==> config.mk <==
export PLATFORM = asap7
export DESIGN_NAME = timer_controller_flat
export DESIGN_NICKNAME = d
export VERILOG_FILES = /design/src/rtl/timer_controller_if.sv /design/src/rtl/timer_controller.sv /design/src/flat_wrapper.sv
export SDC_FILE = /design/constraint.sdc
export NUM_CORES = 1
export LEC_CHECK = 0
export BUFFER_PORTS_ARGS = -buffer_cell BUFx3_ASAP7_75t_R
export CAP_MARGIN = 30
export CORE_ASPECT_RATIO = 1.5
export CORE_MARGIN = 1
export CORE_UTILIZATION = 50
export CORNER = BC
export DETAILED_ROUTE_END_ITERATION = 8
export PLACE_DENSITY_LB_ADDON = 0.05
export SYNTH_ARGS = -nofsm -noshare
export SYNTH_HDL_FRONTEND = slang
export SYNTH_SLANG_ARGS = --single-unit
==> constraint.sdc <==
# times in ps, capacitances in fF
create_clock -name clock -period 380 [get_ports clock]
set_input_delay 38 -clock clock [delete_from_list [all_inputs] [get_ports clock]]
set_output_delay 38 -clock clock [all_outputs]
set_load 2 [all_outputs]
==> src/rtl/timer_controller_if.sv <==
// Configuration bus between the processor side and the timer peripheral.
//   cfg_we    : one-cycle register write strobe
//   cfg_addr  : register select (0=CTRL, 1=PRESCALE, 2=COMPARE, 3=COUNT)
//   cfg_wdata : write data
//   irq_ack   : interrupt acknowledge
//   cfg_rdata : combinational read data of the register at cfg_addr
interface timer_controller_if;
  logic        cfg_we;
  logic [1:0]  cfg_addr;
  logic [31:0] cfg_wdata;
  logic        irq_ack;
  logic [31:0] cfg_rdata;

  modport master (
    output cfg_we, cfg_addr, cfg_wdata, irq_ack,
    input  cfg_rdata
  );

  modport slave (
    input  cfg_we, cfg_addr, cfg_wdata, irq_ack,
    output cfg_rdata
  );
endinterface

==> src/rtl/timer_controller.sv <==
// Programmable interval timer: prescaler, 32-bit tick counter, compare
// register and sticky compare-match interrupt; periodic or one-shot.
//   clock   : rising-edge clock
//   reset   : asynchronous active-low reset
//   cfg     : register bus (slave side), cfg_rdata is combinational
//   count   : current counter value
//   tick    : one-cycle pulse following each counter update
//   irq     : sticky interrupt, set on match when irq_en, cleared by irq_ack
//   running : high while in RUN
module timer_controller #(
  parameter int unsigned PRESCALE_RESET = 49999
) (
  input  logic                clock,
  input  logic                reset,
  timer_controller_if.slave   cfg,
  output logic [31:0]         count,
  output logic                tick,
  output logic                irq,
  output logic                running
);

  localparam int unsigned DW = 32;
  localparam logic [1:0] A_CTRL     = 2'd0;
  localparam logic [1:0] A_PRESCALE = 2'd1;
  localparam logic [1:0] A_COMPARE  = 2'd2;
  localparam logic [1:0] A_COUNT    = 2'd3;

  typedef enum logic [1:0] {ST_IDLE, ST_RUN, ST_DONE} state_e;

  state_e          state_q, state_d;
  logic            enable_q, enable_d;
  logic            periodic_q, periodic_d;
  logic            irq_en_q, irq_en_d;
  logic [DW-1:0]   prescale_q, prescale_d;
  logic [DW-1:0]   compare_q, compare_d;
  logic [DW-1:0]   pre_q, pre_d;
  logic [DW-1:0]   count_q, count_d;
  logic            tick_q, tick_d;
  logic            irq_q, irq_d;
  logic            running_q, running_d;

  logic            wr_ctrl_c, wr_count_c, tick_kill_c, tick_go_c, match_c;
  logic [DW-1:0]   next_cnt_c;

  // Register read mux; returns pre-write values during a write cycle.
  always_comb begin
    cfg.cfg_rdata = '0;
    case (cfg.cfg_addr)
      A_CTRL:     cfg.cfg_rdata = {28'b0, (state_q == ST_DONE), irq_en_q, periodic_q, enable_q};
      A_PRESCALE: cfg.cfg_rdata = prescale_q;
      A_COMPARE:  cfg.cfg_rdata = compare_q;
      A_COUNT:    cfg.cfg_rdata = count_q;
      default:    cfg.cfg_rdata = '0;
    endcase
  end

  // Next-state: prescaler, counter, FSM, irq, with register writes winning.
  always_comb begin
    state_d    = state_q;
    enable_d   = enable_q;
    periodic_d = periodic_q;
    irq_en_d   = irq_en_q;
    prescale_d = prescale_q;
    compare_d  = compare_q;
    pre_d      = pre_q;
    count_d    = count_q;
    irq_d      = irq_q;
    tick_d     = 1'b0;

    wr_ctrl_c  = cfg.cfg_we && (cfg.cfg_addr == A_CTRL);
    wr_count_c = cfg.cfg_we && (cfg.cfg_addr == A_COUNT);
    // A COUNT write or a disabling CTRL write swallows a same-cycle tick.
    tick_kill_c = wr_count_c || (wr_ctrl_c && !cfg.cfg_wdata[0]);
    tick_go_c   = (state_q == ST_RUN) && (pre_q >= prescale_q) && !tick_kill_c;
    next_cnt_c  = count_q + DW'(1);
    match_c     = tick_go_c && (compare_q != '0) && (next_cnt_c == compare_q);

    if (state_q == ST_RUN) begin
      pre_d = (pre_q >= prescale_q) ? '0 : pre_q + DW'(1);
    end

    if (tick_go_c) begin
      tick_d = 1'b1;
      if (match_c) begin
        if (periodic_q) begin
          count_d = '0;
        end else begin
          count_d  = compare_q;
          state_d  = ST_DONE;
          enable_d = 1'b0;
        end
      end else begin
        count_d = next_cnt_c;
      end
    end

    // Set beats acknowledge.
    if (match_c && irq_en_q) begin
      irq_d = 1'b1;
    end else if (cfg.irq_ack) begin
      irq_d = 1'b0;
    end

    if (cfg.cfg_we) begin
      case (cfg.cfg_addr)
        A_CTRL: begin
          enable_d   = cfg.cfg_wdata[0];
          periodic_d = cfg.cfg_wdata[1];
          irq_en_d   = cfg.cfg_wdata[2];
          if (cfg.cfg_wdata[0]) begin
            if (state_q != ST_RUN) begin
              state_d = ST_RUN;
              pre_d   = '0;
            end else begin
              state_d = ST_RUN;
            end
          end else if (state_q == ST_RUN) begin
            state_d = ST_IDLE;
            pre_d   = '0;
          end
        end
        A_PRESCALE: prescale_d = cfg.cfg_wdata;
        A_COMPARE:  compare_d  = cfg.cfg_wdata;
        A_COUNT: begin
          count_d = cfg.cfg_wdata;
          pre_d   = '0;
        end
        default: ;
      endcase
    end

    running_d = (state_d == ST_RUN);
  end

  always_ff @(posedge clock or negedge reset) begin
    if (!reset) begin
      state_q    <= ST_IDLE;
      enable_q   <= 1'b0;
      periodic_q <= 1'b0;
      irq_en_q   <= 1'b0;
      prescale_q <= DW'(PRESCALE_RESET);
      compare_q  <= '0;
      pre_q      <= '0;
      count_q    <= '0;
      tick_q     <= 1'b0;
      irq_q      <= 1'b0;
      running_q  <= 1'b0;
    end else begin
      state_q    <= state_d;
      enable_q   <= enable_d;
      periodic_q <= periodic_d;
      irq_en_q   <= irq_en_d;
      prescale_q <= prescale_d;
      compare_q  <= compare_d;
      pre_q      <= pre_d;
      count_q    <= count_d;
      tick_q     <= tick_d;
      irq_q      <= irq_d;
      running_q  <= running_d;
    end
  end

  assign count   = count_q;
  assign tick    = tick_q;
  assign irq     = irq_q;
  assign running = running_q;

endmodule

==> src/flat_wrapper.sv <==
// flat-port wrapper written by rule: the top's interface ports become plain ports
module timer_controller_flat 
#(
  parameter int unsigned PRESCALE_RESET = 49999
)
  (clock, reset, count, tick, irq, running, cfg_cfg_we, cfg_cfg_addr, cfg_cfg_wdata, cfg_irq_ack, cfg_cfg_rdata);
  timer_controller_if cfg_i ();
  input  logic clock;
  input  logic reset;
  output logic [31:0] count;
  output logic tick;
  output logic irq;
  output logic running;
  input wire logic [$bits(cfg_i.cfg_we)-1:0] cfg_cfg_we;
  input wire logic [$bits(cfg_i.cfg_addr)-1:0] cfg_cfg_addr;
  input wire logic [$bits(cfg_i.cfg_wdata)-1:0] cfg_cfg_wdata;
  input wire logic [$bits(cfg_i.irq_ack)-1:0] cfg_irq_ack;
  output wire logic [$bits(cfg_i.cfg_rdata)-1:0] cfg_cfg_rdata;
  assign cfg_i.cfg_we = cfg_cfg_we;
  assign cfg_i.cfg_addr = cfg_cfg_addr;
  assign cfg_i.cfg_wdata = cfg_cfg_wdata;
  assign cfg_i.irq_ack = cfg_irq_ack;
  assign cfg_cfg_rdata = cfg_i.cfg_rdata;
  timer_controller #(.PRESCALE_RESET(PRESCALE_RESET)) u_core (.clock(clock), .reset(reset), .cfg(cfg_i), .count(count), .tick(tick), .irq(irq), .running(running));
endmodule
Yosys cells after proc, flatten, opt, wreduce, memory -nomap -nowiden:

Index checks and enable logic that the tools add are counted.

* output and inout port bits: 67
* word-level logic and storage cells: 67
* flip-flop bits (word level): 136
* input bits: 38

* muxes and demuxes: 28
* equal/unequal tests: 8
* reductions and logical operators: 17
* $lt $le $gt $ge: 1
* $add $sub $neg: 2

Operator list (count)
* $mux 32: 11
* $pmux 32 s4: 1
* $add 32x1->32 const B: 2
* $pmux 32 s2: 1
* $eq 32x32->1: 1
* $ge 32x32->1: 1
* $reduce_bool 32->1: 1
* $mux 2: 7
* $logic_and 1x1->1: 8
* $mux 1: 8
* $eq 2x1->1 const B: 3
* $eq 2x2->1 const B: 3
* $reduce_and 2->1: 3
* $logic_not 1->1: 2
* $logic_not 2->1: 1
* $ne 2x1->1 const B: 1
* $reduce_bool 2->1: 1
* $logic_or 1x1->1: 1

Logic depth before layout (Yosys ltp):

* depth after elaboration: 15
* depth in mapped cells: 15
* depth with buffers taken out: 10

Worst setup path after synthesis:

OpenSTA, ideal clock, no wires.

* path kind: register to register
* start: reg u_core.count_q[1], in the netlist u_core.count[1]
* end: reg u_core.state_q[1]
* library setup time: 15.2 ps
* slack: 3.4 ps
* period minus slack after synthesis: 376.6 ps
* path buffers: 4
* stages on the path, launching flop included: 14
* arrival: 361.4 ps
* required time: 364.8 ps
* cells stage by stage: DFFASRHQNx1 > BUFx6f > OR5x1 > BUFx6f > BUFx2 > OAI21x1 > AND2x2 > XNOR2x2 > OR5x1 > OR4x1 > OR4x1 > BUFx6f > OR5x1 > AOI21x1

* cells in the longest elaborated chain, start to end: 9

RTL lines
* from (decl): line timer_controller.sv:37 `logic [DW-1:0] count_q, count_d;`
* from (signal assigned): line timer_controller.sv:156 `count_q <= count_d;`
* $add 32x1->32 *: line timer_controller.sv:75 `next_cnt_c = count_q + DW'(1);`
* $eq 32x32->1 *: line timer_controller.sv:76 `match_c = tick_go_c && (compare_q != '0) && (next_cnt_c == compare_q);`
* $logic_and 1x1->1 *: line timer_controller.sv:76
* $mux 2 *: line timer_controller.sv:84 `if (match_c) begin`
* $mux 2 *: line timer_controller.sv:82 `if (tick_go_c) begin`
* $mux 2: line timer_controller.sv:117 `end else if (state_q == ST_RUN) begin`
* $mux 2: line timer_controller.sv:110 `if (cfg.cfg_wdata[0]) begin`
* $mux 2: line timer_controller.sv:105 `case (cfg.cfg_addr)`
* $mux 2 *: line timer_controller.sv:104 `if (cfg.cfg_we) begin`
* named net u_core.state_d[1]: line timer_controller.sv:30 `state_e state_q, state_d;`
* to (signal assigned): line timer_controller.sv:149 `state_q <= state_d;`
* to (decl): line timer_controller.sv:30

The timed path passes the listed nets; every way through them passes the cells marked *.
A chain may end at the register's enable or synchronous reset.

Worst setup path in the final report:

* start: reg u_core.count_q[3], in the netlist u_core.count[3]
* end: reg u_core.count_q[20], in the netlist u_core.count[20]

* cells in the longest elaborated chain, start to end: 7

RTL lines (line)
* $add 32x1->32 *: timer_controller.sv:75
* $eq 32x32->1: timer_controller.sv:76
* $logic_and 1x1->1: timer_controller.sv:76
* $mux 32 *: timer_controller.sv:84
* $mux 32 *: timer_controller.sv:82
* $mux 32: timer_controller.sv:105
* $mux 32 *: timer_controller.sv:104
* named net u_core.count_d[20]: timer_controller.sv:37

Marks and branches as above.

==> results.cfg <==
[run_status]
outcome = completed

[sta]
rsz0062_at_grt = false
min_period_ps = 371.5
worst_pin_slew_ps = 178.7
finalSetupViolations = 0
setup_ws_ps = 8.498
fin_crit_sh = 0.9776
slew_violations = 0
fin_setup_tns_ps = 0
hold_violations = 0
fmax_mhz = 2692
slew_headroom = 0.4414
clock_skew_ps = 5.034

[place]
dpl.cell_count = 1713
place_ws_ps = 17.69
io_buffers = 104
dp_hpwl_um = 3606
place_congestion = 0.6269

[cts]
cts_sinks = 136
cts_setup_buffers = 0
clk_latency_ps = 60
cts_buffers = 17
cts_tree = built
cts_root_buf = BUFx8
path_clk_slew_ps = 10
cts_resized = 0
htree_levels = 4
cts_max_path_buffers = 2

[synth]
synthArstFlopShare = 1.000
yosysUniqueCellTypes = 39
ys_seq_elements = 136
syn_inst = 1344
syn_area_um2 = 167.1
synth.area.top_cells = DFFASRHQNx1 (31%), AO21x1 (7.6%), OA211x2 (5.8%)
yosysMostFrequentCell = INVx1
synth_warnings = 1
synth_top_area_cell = DFFASRHQNx1
avgSynthCellArea_um2 = 0.1244
ys_seq_area_frac = 0.3084
synth_top_area_frac = 0.3084
synthTopCellsByCount = INVx1 (154), AO21x1 (145), DFFASRHQNx1 (136)
synth-main-ff-cell = DFFASRHQNx1

[floorplanning]
die_x_um = 16.93
start_util = 0.5084
pin_count = 105
num_rows = 82
dieArea_um2 = 412.9
core_um2 = 328.8
fp.dieH_um = 24.39

[global_routing]
grt_usage = 0.1407
grt_use_m3 = 0.3164
grt.overflow.total = 0
use_m4 = 0.02779
grt_pass1_wl_um = 7143
grt_max_degree = 61
grt_pass1_vias = 12590
m2_usage = 0.3015
grt_busiest_layer = M3

[power]
power_per_cell_area_mw_per_mm2 = 13910
leakage_nw = 109.6
vdd.ir_drop.worst_uv = 5861

[cells_and_area]
multi_input_area_um2 = 100.9
drive_gt1_frac = 0.3608
final_core_util = 0.5926
final_cells = 1777
n_fill_cell = 1890
antenna_cells = 0
area_growth_pct = 16.57
nNetsFinal = 1638
regArea_um2 = 51.55

[route]
wl_um = 4830
drc = 0
vias = 14180
ant_nets = 0
routed_via_density = 7.977
drtIter0Drc = 288
dr.pass1.iters = 4
wl_per_cell_um = 2.718

[worst_setup_path]
cp_slowest_cell = DFFASRHQNx1
start_kind = flop
crit_chain = OR5x1 > BUFx6f > OR3x1 > OR3x1 > AND3x1 > OR5x1 > OR4x1 > OR4x1 > BUFx6f > OA21x2 > AOI211x1
worstPathRequired_ps = 424
critPathBufInv = 2
crit_family = simple AND/OR/NAND/NOR gates
cp_max_fo = 17
endpoint_kind = flop
crit_type = reg -> reg
critPathArrivalTime_ps = 416
cp_slowest_stage_delay_ps = 47

[worst_hold_path]
hold_path_class = in -> reg

[flow_run]
maxCapViolations = 0
## registers in the layout, indices dropped and copies added, names as in the netlist
signal / cells
u_core.enable_q: 1
u_core.prescale_q: 32
u_core.running: 1
u_core.state_q: 2
u_core.count: 32
u_core.compare_q: 32
u_core.pre_q: 32
u_core.irq_en_q: 1
u_core.periodic_q: 1
u_core.irq: 1
u_core.tick: 1
## stage by stage
| stage | hold WS, ps | area [um^2] | total power, mW |
|---|---|---|---|
| 3_5_place_dp | 47.54 | 185.6 | 1.956 |
| 5_1_grt | 1.414 | 194.8 | 2.780 |
| 3_3_place_gp | 46.76 | 185.6 | 1.955 |
| 4_1_cts | 0.01807 | 194.8 | 2.702 |
| 2_1_floorplan | 12.21 | 173.1 | 1.673 |
| 6_report | 2.814 | 194.8 | 2.711 |
## cell usage in the layout, fill, tap and decap left out, drive strengths merged, types with 43 or more instances in the layout
cell type and n:
AND2 99, AND3 51, AO21 145, BUF 232
DFFASRHQN 136, INV 160, NAND2 80, NOR2 64
OA21 55, OA211 83, OAI21 43, TIEHI 136
## worst register-to-register path, stage by stage (launching register included)
cell         delay, ps
DFFASRHQNx1         47
OR5x1               43
BUFx6f              23
OR3x1               33
OR3x1               33
AND3x1              18
OR5x1               32
OR4x1               29
OR4x1               38
BUFx6f              24
OA21x2              25
AOI211x1            11
## per-layer routing
| metal | share of wire | wire length [um] |
|---|---|---|
| M6 | 0 | 0 |
| M4 | 0.088 | 426 |
| M3 | 0.54 | 2632 |
| M2 | 0.34 | 1641 |
| M7 | 0.0014 | 7 |
| M5 | 0.025 | 122 |
## cell families after synthesis
group / count (synthesis) / synth area share
AOI/OAI and AO/OA: 424 / 0.2880
xor gates and xnor gates: 52 / 0.04998
adders and majority gates: 9 / 0.007066
buffers and inverters: 258 / 0.08801
DFF: 136 / 0.3084
other: 1 / 0.0002617
and+or+nand+nor: 464 / 0.2582
## area by class of cell
| class | instances | area share |
|---|---|---|
| flip-flops and latches | 136 | 0.2646 |
| inverters | 154 | 0.03457 |
| repair buffers | 206 | 0.09249 |
| clock buffers | 26 | 0.03300 |
| multi-input cells | 949 | 0.5178 |
| well taps | 164 | 0.02455 |
| clock inverters | 6 | 0.002395 |
| tie cells | 136 | 0.03053 |
## where the power goes
part / switching (mW) / internal, mW
Clock: 0.261 / 0.478
Sequential: 0.101 / 0.554
Combinational: 0.650 / 0.666
## path summary, 6_finish.rpt
check	start	end	slack (ps)	depth (start not counted)
setup / recovery	u_core.count[3]	u_core.count[20]	8	11
hold / removal	cfg_cfg_wdata[0]	u_core.count[0]	3	3
setup reg to reg	u_core.count[3]	u_core.count[20]	8	11
hold reg to reg	u_core.irq	u_core.irq	48	2
max in group asynchronous	reset	u_core.prescale_q[2]	277	3
min in group asynchronous	reset	u_core.compare_q[21]	9	3
## timing repair
item	4_1_cts	5_1_grt
endpoints found under the hold margin	45	2
setup endpoints to repair	0	0
hold buffers	31	1
No activity file was read; power rests on OpenSTA's default activity.
